### src/rtl/ram_port_arbiter.sv
// Round-robin arbiter sharing one single-port RAM among NREQ requesters, with lock support for atomic RMW.
// Optional: define TACHYON_RAM_ARB_DBG_PRIO_EN to give requester 0 (debug) priority in the ARB state.
module ram_port_arbiter #(
   parameter int NREQ       = 3,
   parameter int ADDR_WIDTH = 18,
   parameter int DATA_WIDTH = 32
) (
   input  logic                            clk,
   input  logic                            rst,
   input  logic [NREQ-1:0]                 req,
   input  logic [NREQ-1:0]                 lock,
   input  logic [NREQ-1:0]                 we,
   input  logic [NREQ*(DATA_WIDTH/8)-1:0]  be,
   input  logic [NREQ*ADDR_WIDTH-1:0]      addr,
   input  logic [NREQ*DATA_WIDTH-1:0]      wdata,
   output logic [NREQ-1:0]                 gnt,
   output logic [NREQ-1:0]                 rvalid,
   output logic [DATA_WIDTH-1:0]           rdata,
   output logic                            locked,
   output logic                            ram_en,
   output logic                            ram_we,
   output logic [DATA_WIDTH/8-1:0]         ram_be,
   output logic [ADDR_WIDTH-3:0]           ram_addr,
   output logic [DATA_WIDTH-1:0]           ram_wdata,
   input  logic [DATA_WIDTH-1:0]           ram_rdata
);

   localparam int BEW   = DATA_WIDTH/8;
   localparam int PTR_W = $clog2(NREQ);
   localparam int WA_W  = ADDR_WIDTH-2;

   typedef enum logic {ARB, LOCK} state_t;

   state_t            state_q, state_d;
   logic [PTR_W-1:0]  ptr_q, ptr_d;
   logic [PTR_W-1:0]  owner_q, owner_d;
   logic [PTR_W-1:0]  win_idx;
   logic              win_found;
   logic [NREQ-1:0]   rvalid_q, rvalid_d;
   logic [2*NREQ-1:0] unused_addr_lsbs;

   function automatic logic [PTR_W-1:0] inc_wrap(input logic [PTR_W-1:0] i);
      if (int'(i) == NREQ-1) return '0;
      return i + 1'b1;
   endfunction

   for (genvar g = 0; g < NREQ; g++) begin : g_lsbs
      assign unused_addr_lsbs[2*g +: 2] = addr[g*ADDR_WIDTH +: 2];
   end

   // Winner selection: owner only while locked, otherwise first requester scanning from ptr.
   always_comb begin
      int idx;
      win_found = 1'b0;
      win_idx   = '0;
      idx       = 0;
      if (state_q == LOCK) begin
         win_found = req[owner_q];
         win_idx   = owner_q;
      end else begin
         for (int k = 0; k < NREQ; k++) begin
            idx = int'(ptr_q) + k;
            if (idx >= NREQ) idx = idx - NREQ;
            if (!win_found && req[idx]) begin
               win_found = 1'b1;
               win_idx   = PTR_W'(idx);
            end
         end
`ifdef TACHYON_RAM_ARB_DBG_PRIO_EN
         if (req[0]) begin
            win_found = 1'b1;
            win_idx   = '0;
         end
`endif
      end
      if (rst) win_found = 1'b0;
      gnt = '0;
      if (win_found) gnt[win_idx] = 1'b1;
   end

   always_comb begin
      ram_en    = win_found;
      ram_we    = 1'b0;
      ram_be    = '0;
      ram_addr  = '0;
      ram_wdata = '0;
      if (win_found) begin
         ram_we    = we[win_idx];
         ram_be    = be[int'(win_idx)*BEW +: BEW];
         ram_addr  = addr[int'(win_idx)*ADDR_WIDTH + 2 +: WA_W];
         ram_wdata = wdata[int'(win_idx)*DATA_WIDTH +: DATA_WIDTH];
      end
   end

   // Lock release is decided by the owner's lock bit alone, whether or not it is requesting.
   always_comb begin
      state_d  = state_q;
      ptr_d    = ptr_q;
      owner_d  = owner_q;
      rvalid_d = gnt & ~we;
      if (state_q == ARB) begin
         if (win_found) begin
            if (lock[win_idx]) begin
               state_d = LOCK;
               owner_d = win_idx;
            end else begin
`ifdef TACHYON_RAM_ARB_DBG_PRIO_EN
               if (win_idx != '0) ptr_d = inc_wrap(win_idx);
`else
               ptr_d = inc_wrap(win_idx);
`endif
            end
         end
      end else begin
         if (!lock[owner_q]) begin
            state_d = ARB;
            ptr_d   = inc_wrap(owner_q);
         end
      end
   end

   always_ff @(posedge clk or posedge rst) begin
      if (rst) begin
         state_q  <= ARB;
         ptr_q    <= '0;
         owner_q  <= '0;
         rvalid_q <= '0;
      end else begin
         state_q  <= state_d;
         ptr_q    <= ptr_d;
         owner_q  <= owner_d;
         rvalid_q <= rvalid_d;
      end
   end

   assign rvalid = rvalid_q;
   assign rdata  = ram_rdata;
   assign locked = (state_q == LOCK);

endmodule

### config.mk
export PLATFORM = ihp-sg13g2
export DESIGN_NAME = ram_port_arbiter
export DESIGN_NICKNAME = d
export VERILOG_FILES = /design/src/rtl/ram_port_arbiter.sv
export SDC_FILE = /design/constraint.sdc
export NUM_CORES = 1
export LEC_CHECK = 0
export ABC_AREA = 1
export BUFFER_PORTS_ARGS = -buffer_cell sg13g2_buf_2
export CORE_ASPECT_RATIO = 0.5
export CORE_MARGIN = 25
export CORE_UTILIZATION = 33
export DETAILED_ROUTE_END_ITERATION = 7
export HOLD_SLACK_MARGIN = 0.02
export PLACE_DENSITY = 0.83
export SYNTH_ARGS = -nofsm -noshare
export SYNTH_HDL_FRONTEND = slang
export SYNTH_SLANG_ARGS = --single-unit
### constraint.sdc
create_clock -name clk -period 1.55 [get_ports clk]
set_input_delay 0.0775 -clock clk [delete_from_list [all_inputs] [get_ports clk]]
set_output_delay 0.0775 -clock clk [all_outputs]
set_load 0.01 [all_outputs]
==> results of run 1 <==
## cell type report
cell class | count | area [um2] | share of cell area (%)
multi-input combinational | 265 | 2390 | 37.5
sequential | 8 | 396 | 6.22
inverter | 23 | 151 | 2.37
clock buffer | 3 | 43.5 | 0.685
timing repair buffer | 312 | 3380 | 53.2
## report_power, final
| group | switching [W] | total (W) | internal [W] |
|---|---|---|---|
| registers | 0.0000402 | 0.000425 | 0.000385 |
| clock network | 0.0000506 | 0.000121 | 0.0000708 |
| logic | 0.00186 | 0.00386 | 0.00200 |
## cell usage after synthesis (all sizes together)
cell,count
a21oi,9
nand3b,1
nor2b,1
nand2b,3
dfrbpq,8
xnor2,1
nand2,153
a22oi,14
nor2,14
o21ai,8
nor3,4
nand3,55
nand4,1
buf,48
and3,1
inv,23
## through the flow
stage / utilization (%) / TNS, ps / area [um2] / std cells / power, W
after global placement: 60.0 / -133 / 5270 / 574 / 0.00321
final: 72.3 / -12460 / 6360 / 611 / 0.00441
after detailed placement: 60.1 / -2700 / 5280 / 575 / 0.00324
after CTS: 67.2 / -6360 / 5910 / 598 / 0.00390
after floorplan: - / 0 / 3120 / 344 / 0.00186
after global routing: 72.3 / -20690 / 6360 / 611 / 0.00472
## registers in the layout, indices dropped and copies added, names as in the netlist
register and cells:
locked 1, owner_q 2, ptr_q 2, rvalid 3
## cell families after synthesis
group | synth area share (%)
AND/OR/NAND/NOR | 59.0
buffers and inverters | 18.2
AO/OA/AOI/OAI | 9.83
flip-flops | 12.6
XOR/XNOR | 0.466
## worst max-delay path by stage
stage / start / endpoint / cells after the start
6_report: ptr_q[1] / ram_be[2] / 18
3_5_place_dp: ptr_q[0] / ram_wdata[16] / 17
2_1_floorplan: ptr_q[0] / ram_wdata[23] / 13
4_1_cts: ptr_q[1] / ram_wdata[16] / 17
5_1_grt: ptr_q[0] / ram_be[2] / 17
3_3_place_gp: ptr_q[0] / ram_wdata[7] / 13
## layer usage
layer   global-route usage (%)  up-vias
Metal5                       0        -
Metal4                       0        2
Metal2                    24.2     1375
Metal1                       -     1618
Metal3                    13.1       78
## repair_timing
item / 4_1_cts / 5_1_grt
gates resized for setup: 73 / 60
setup endpoints to repair: 61 / 63
setup buffers: 22 / 16
pin swaps: 16 / 22
## worst max-delay path: stages (launching register included)
cell	delay (ps)
dfrbpq_2	210
buf_1	90
nor2_2	50
nand2_1	50
nand3_1	120
buf_1	100
o21ai_1	80
inv_1	50
nand2_2	40
nand2b_2	80
buf_1	100
inv_2	50
nor3_2	40
buf_2	100
buf_16	90
buf_2	80
nand2_1	40
nand3_1	100
buf_2	110
==> results.toml, run 1 <==
[status]
status = "finished, violations left"
violations = "setup timing"

[sta]
hold_ws_ps = 25.2
drv_fanout = 0
hold_violations = 0
finalWorstSetupSlack_ps = -264
relSlewSlack_pct = 91.9
drv_slew = 0
fmax_mhz = 551
setup_violations = 61
min_period_ps = 1810
rsz0062_at_grt = "yes"
min_period_over_period_pct = 117
fin_worst_skew_ps = 3.56
max_slew.worst_pin.slew_ps = 203

[clocking]
clock-sinks = 8
clk_pin_slew_ps = 40
h-tree-depth = 1
cts_made_buffers = 3
ctsHoldBuffers = 0
cts_tree = "done"
insertion_delay_ps = 170
clock-root-buffer = "buf_4"
clockBufferDepth = 2

[finish]
final_cell_mix = "240 x buf_2, 101 x nand2_1, 55 x nand3_1"
layout_commonest_cell = "buf_2"
area_growth_pct = 104
n_fill_cell = 454
antenna_cells = 0
drive_above_1_share_pct = 56.5
fin_nets = 818

[global_routing]
grt_usage_pct = 8.98
grt_pass1_vias = 3074
grt_max_degree = 9
grt_pass1_wl_mm = 22.4
gr-total-overflow = 0
antenna_found_initial = 0

[drt]
drt_iter0_markers = 184
metal2Wirelength_mm = 10.2
wl_metal3_mm = 6.34
dr.max_layer_used = "Metal5"
dr_wl_metal4_um = 280
vias = 3073
finalWirelength_mm = 16.9
viasPerCell = 5.03
drtPass1Iterations = 4
drt-wirelength-per-cell_um = 27.6
drc = 0
ant_nets = 0

[synth]
yosys_warnings = 1
ys_types = 21
synth_fp_nets = 549
synth_top_area_share_pct = 35.6
netlist_instances = 344
yosysSeqAreaShare_pct = 12.6
synth_top_area_cell = "nand2_1"
synth_area_per_cell_um2 = 9.06
ys_top_cells_by_area = "nand2_1 36%, nand3_1 16%, dfrbpq_1 13%"
netlist_area_um2 = 3120
ys_ff_latch = 8

[place]
post-place-ws_ps = -177
io_buffers = 227
gp_congestion = 0.610
hpwl_mm = 14.1

[power_and_ir_drop]
static-leakage-power_nw = 218
p_per_area_nw_per_um2 = 693
peakVddDrop_v = 0.0231

[critical_path]
r2r_cells = 17
regToRegSetupSlack_ps = -110
arrival_ps = 1740
cp-end-kind = "output pin"
reg2reg_from = "ptr_q[0]"
crit_path_max_fanout = 8
reg2reg_to = "owner_q[0]"
crit_required_ps = 1470
worst-setup-path-type = "flop to output pin"
crit_path_start_kind = "flop"

[min_path]
holdPathStages = 2
hold_end = "rvalid[2]"
hp-class = "primary input to flop"
min_from = "we[2]"

[floorplanning]
start_util_pct = 35.4
coreArea_um2 = 8790
boundaryPins = 298
die-area_um2 = 22200
tap_cells = 0
rows = 17
die_h_um = 119
die_x_um = 187

[job]
drv_cap = 0
Note: power is estimated with default switching activity, not from simulation.
==> inputs of run 2 (changes only) <==
CORE_UTILIZATION = 30   (was 33)
PLACE_DENSITY = 0.8   (was 0.83)
clock period = 1.63 ns   (was 1.55 ns; I/O delays follow)
==> run 2 against run 1 <==
  * Clock skew fell by 2.7 ps
  * First-iteration DRC count fell by 28%
  * Routed wire length fell by 4.3%
  * Critical path depth fell by 3
  * The run still ends with setup timing unresolved
  * Register-to-register slack improved by 110 ps
  * Highest routed layer unchanged
  * Clock power rose by 52%
  * Critical path type unchanged
  * Setup slack improved by 200 ps
  * Worst hold slack improved by 56 ps
==> results.toml, run 2 (synthesized netlist as in run 1, its figures left out) <==
[status]
status = "finished, violations left"
violations = "setup timing"

[finish]
final_cells = 583
final_cell_mix = "238 x buf_2, 129 x nand2_1, 55 x nand3_1"
layout_commonest_cell = "buf_2"
antenna_cells = 0
fin_util_pct = 59.9
fin_nets = 790
area_growth_pct = 87.8
drive_above_1_share_pct = 52.5
largest_reg_flops = 3

[power_and_ir_drop]
power.share.sequential_pct = 10.7
p_per_area_nw_per_um2 = 646
power.switching_w = 0.00167
internal-power_w = 0.00211
p_sw_share_pct = 44.2
peakVddDrop_v = 0.0126
static-leakage-power_nw = 296
pwr-share-comb_pct = 84.5
p_clk_share_pct = 4.9

[clocking]
cts_made_buffers = 3
clk_pin_slew_ps = 20
h-tree-depth = 1
clock-sinks = 8
clockBufferDepth = 2
insertion_delay_ps = 120
cts_tree = "done"
ctsHoldBuffers = 0
clock-root-buffer = "buf_8"

[floorplanning]
die_h_um = 122
boundaryPins = 298
die-area_um2 = 23700
rows = 18
coreArea_um2 = 9770
start_util_pct = 31.9
tap_cells = 0
die_x_um = 194

[critical_path]
worst-setup-path-type = "flop to output pin"
crit_path_start_kind = "flop"
slowest_delay_ps = 200
crit_top_cell = "nand3_1"
crit_start = "ptr_q[0]"
crit_required_ps = 1550
cp-end-kind = "output pin"
r2r_cells = 15
cpMaxStageDelayCell = "dfrbpq_2"
regToRegSetupSlack_ps = 0
reg2reg_from = "ptr_q[0]"
critPathCapture = "ram_wdata[12]"
path_cells = "xnor2_1 > nand2_1 > nand3_1 > nor2_2 > nand3_1 > nand2_1 > nand2b_2 > inv_1 > nor3_2 > buf_8 > buf_8 > buf_16 > nand2_2 > nand3_1 > buf_2"
arrival_ps = 1610
reg2reg_to = "owner_q[1]"
crit_path_max_fanout = 8

[drt]
drt_iter0_markers = 132
drt-wirelength-per-cell_um = 27.7
finalWirelength_mm = 16.1
viasPerCell = 5.04
drc = 0
ant_nets = 0
vias = 2937
drtPass1Iterations = 5

[sta]
min_period_over_period_pct = 104
fin_worst_skew_ps = 0.886
relSlewSlack_pct = 91.2
finalWorstSetupSlack_ps = -65.0
drv_slew = 0
hold_ws_ps = 81.0
setup_violations = 52
max_slew.worst_pin.slew_ps = 219
drv_fanout = 0
rsz0062_at_grt = "yes"
setup_tns_ps = -1840
min_period_ps = 1690
hold_violations = 0
fmax_mhz = 590

[global_routing]
grt_usage_pct = 8.54
gr-total-overflow = 0
grt_pass1_wl_mm = 22.0
grt_max_degree = 9
grt_pass1_vias = 3067
antenna_found_initial = 0

[place]
dp_cells = 562
io_buffers = 227
hpwl_mm = 14.2
gp_congestion = 0.605

[job]
drv_cap = 0

[min_path]
hp-class = "primary input to flop"
## run 2: changes by cell type in the layout (fill, tap and decap cells not counted), moves of 4 or more
cell     change
nand2_2     -28
buf_16       -7
inv_1        +4
nand2_1     +28
buf_8        +7
buf_1       -25
## run 2: worst min-delay path by stage
stage | depth (start not counted) | from | endpoint
after floorplan | 1 | we[1] | rvalid[1]
after global placement | 0 | ram_rdata[23] | rdata[23]
after detailed placement | 0 | ram_rdata[23] | rdata[23]
after CTS | 2 | we[1] | rvalid[1]
after global routing | 2 | we[2] | rvalid[2]
final | 2 | we[2] | rvalid[2]
## run 2: layout make-up
cell class | count | area, um2
fillers | 577 | 3910
repair buffers | 284 | 2990
multi-input cells | 265 | 2270
flip-flops and latches | 8 | 396
inverters | 23 | 129
clock buffers | 3 | 70.8
## run 2: metrics by stage
| stage | cell area, um2 | power [W] | setup WS, ps |
|---|---|---|---|
| floorplan | 3120 | 0.00176 | 255 |
| global placement | 5170 | 0.00298 | -1.38 |
| detailed placement | 5180 | 0.00301 | -160 |
| CTS | 5720 | 0.00362 | -41.4 |
| global route | 5850 | 0.00410 | -208 |
| finish | 5850 | 0.00378 | -65.0 |
## run 2: repair_timing
item | 4_1_cts | 5_1_grt
setup buffers | 20 | 3
pin swaps | 16 | 5
gates resized for setup | 55 | 23
setup endpoints to repair | 54 | 60
## run 2: per-layer routing
| layer | part of all wire (%) | wire (um) | global-route usage [%] | vias to the layer above |
|---|---|---|---|---|
| Metal2 | 59 | 9510 | 22.4 | 1300 |
| Metal3 | 39 | 6220 | 13.0 | 68 |
| Metal1 | - | - | - | 1567 |
| Metal5 | 0.081 | 13 | 0 | - |
| Metal4 | 2.4 | 393 | 0 | 2 |
## run 2: critical path, delay by kind of cell (launching register included)
kind | cells | cell delay [ps]
flops | 1 | 200
buf+inv | 5 | 440
xor+xnor | 1 | 150
simple gates | 9 | 680
## run 2: power groups by stage
stage / Combinational [W] / Clock (W) / Sequential, W
3_3_place_gp: 0.00257 / 0 / 0.000401
6_report: 0.00319 / 0.000184 / 0.000403
3_5_place_dp: 0.00260 / 0 / 0.000405
2_1_floorplan: 0.00137 / 0 / 0.000399
5_1_grt: 0.00349 / 0.000197 / 0.000412
4_1_cts: 0.00303 / 0.000187 / 0.000402
==> inputs of run 3 (changes only) <==
CORE_MARGIN = not set   (was 25)
==> run 3 against run 2 <==
  * The run still ends with setup timing unresolved
  * Critical path type unchanged
  * Final cell count up 1.0%
  * Flip-flop and latch count stayed put
  * Clock power about the same
  * Final area grew 7.2%
  * Sequential power is essentially flat
  * Worst hold slack improved by 5.0 ps
  * Largest power group unchanged
  * Clock-buffer cell count unchanged
  * First-iteration DRC count is 14% lower
  * Non-clock buffer count grew 6
  * Setup slack lost 37 ps
  * Critical path depth rose by 2
  * Die area is 19% lower
  * Largest cell class unchanged
==> results.toml, run 3 (synthesized netlist as in run 1, its figures left out) <==
[clocking]
h-tree-depth = 1
ctsHoldBuffers = 0
cts_made_buffers = 3
cts_tree = "done"
clk_pin_slew_ps = 20
clockBufferDepth = 2
clock-root-buffer = "buf_8"
clock-sinks = 8
insertion_delay_ps = 120

[floorplanning]
tap_cells = 0
start_util_pct = 31.9
rows = 18
coreArea_um2 = 9770
boundaryPins = 298
die_x_um = 179
die-area_um2 = 19200
die_h_um = 107

[critical_path]
crit_path_start_kind = "flop"
path_buf_inv = 7
reg2reg_from = "ptr_q[0]"
crit_required_ps = 1550
crit_path_max_fanout = 8
cpMaxStageDelayCell = "dfrbpq_2"
crit_start = "ptr_q[0]"
path_delay_family = "simple AND/OR/NAND/NOR gates"
arrival_ps = 1650
worst-setup-path-type = "flop to output pin"
path_cells = "xnor2_1 > nand2_1 > nand3_1 > buf_1 > o21ai_1 > inv_1 > nand2_2 > nand2b_2 > nor2_2 > inv_2 > nor2_2 > buf_8 > buf_16 > buf_16 > nand2_2 > nand3_1 > buf_2"
slowest_delay_ps = 200
cp-end-kind = "output pin"

[sta]
fin_worst_skew_ps = 0.235
finalWorstSetupSlack_ps = -102
fmax_mhz = 577
hold_ws_ps = 86.0
hold_violations = 0
drv_slew = 0
setup_violations = 57
min_period_over_period_pct = 106
min_period_ps = 1730
drv_fanout = 0
rsz0062_at_grt = "yes"
max_slew.worst_pin.slew_ps = 209
relSlewSlack_pct = 91.7

[place]
gp_congestion = 0.630
hpwl_mm = 12.2
dpl_cell_area_um2 = 5140
io_buffers = 227

[drt]
wl_metal3_mm = 5.81
drc = 0
vias = 3025
dr_wl_metal4_um = 367
drtPass1Iterations = 4
ant_nets = 0
viasPerCell = 5.14
metal2Wirelength_mm = 8.78
finalWirelength_mm = 14.9
drt_iter0_markers = 114
drt-wirelength-per-cell_um = 25.4

[finish]
final_cell_mix = "232 x buf_2, 112 x nand2_1, 55 x nand3_1"
postLayoutCellArea_um2 = 6270
largest_reg_flops = 3
layout_commonest_cell = "buf_2"
area_growth_pct = 101
fin_nets = 796
antenna_cells = 0
drive_above_1_share_pct = 55.9

[global_routing]
antenna_found_initial = 0
grt_pass1_vias = 3048
grt_most_used_layer = "Metal2"
grt_pass1_wl_mm = 20.4
use_metal3_pct = 14.2
grt_max_degree = 9
grt_usage_pct = 9.34
gr-total-overflow = 0
grt_use_metal4_pct = 0.0246
metal2_usage_pct = 24.4

[status]
violations = "setup timing"
status = "finished, violations left"

[power_and_ir_drop]
p_per_area_nw_per_um2 = 685
peakVddDrop_v = 0.0107
static-leakage-power_nw = 286

[min_path]
min_from = "we[2]"
hp-class = "primary input to flop"

[job]
drv_cap = 0
-- run 3: cell types whose count changed in the layout (fill, tap and decap cells not counted) --
cell	change
nand2_1	-17
buf_4	-1
inv_1	-2
buf_1	+3
buf_2	-6
buf_8	+3
nor2_1	-1
inv_8	+1
buf_16	+7
nor2_2	+1
inv_2	+1
nand2_2	+17
-- run 3: layout make-up --
cell class                 instances  area (um2)
fill                             539        3490
clock buffer                       3        70.8
timing repair buffer             290        3330
sequential                         8         396
inverter                          23         143
multi-input combinational        265        2330
-- run 3: per-stage QoR --
stage          instances  TNS [ps]  total power (W)  util, %  setup WS [ps]
2_1_floorplan        344         0          0.00176        -            255
3_3_place_gp         558         0          0.00290     52.5           12.6
3_5_place_dp         560     -1540          0.00293     52.6           -134
4_1_cts              588     -1770          0.00360     58.3          -70.4
5_1_grt              589    -11860          0.00460     64.2           -244
6_report             589     -3530          0.00430     64.2           -102
-- run 3: worst reg2reg max path: stages (launching register included) --
cell and delay (ps):
dfrbpq_2 200, xnor2_1 140, nand2_1 60, nand3_1 120, nor2_2 90, nand3_1 110, buf_1 100, a21oi_2 80
nor2_2 60, buf_2 80, buf_8 80, buf_8 70, nand2_2 40, nor2b_2 140, nand2_2 80, nand2_2 40
nand2_1 50
-- run 3: path summary, 6_finish.rpt --
kind	end	slack (ps)	depth (start not counted)
min in group asynchronous	ptr_q[0]	350	2
max	ram_wdata[4]	-100	17
max in group asynchronous	owner_q[0]	1260	2
max reg2reg	ptr_q[1]	-40	16
min	rvalid[2]	90	2
min reg2reg	owner_q[1]	320	2
-- run 3: layer usage --
metal   vias to the layer above  share of wire [%]
Metal3                       70                 39
Metal2                     1375                 59
Metal1                     1580                  -
Metal4                        0                2.5
Metal5                        -                  0
-- run 3: power by group --
part | switching, W | total [W] | internal [W]
logic | 0.00170 | 0.00371 | 0.00200
clock network | 0.0000484 | 0.000183 | 0.000135
registers | 0.0000380 | 0.000405 | 0.000367
total | 0.00179 | 0.00430 | 0.00250
-- run 3: what timing repair did --
item	4_1_cts	5_1_grt
pin swaps	11	33
setup buffers	25	10
resized for setup	48	79
endpoints found under the setup margin	56	64
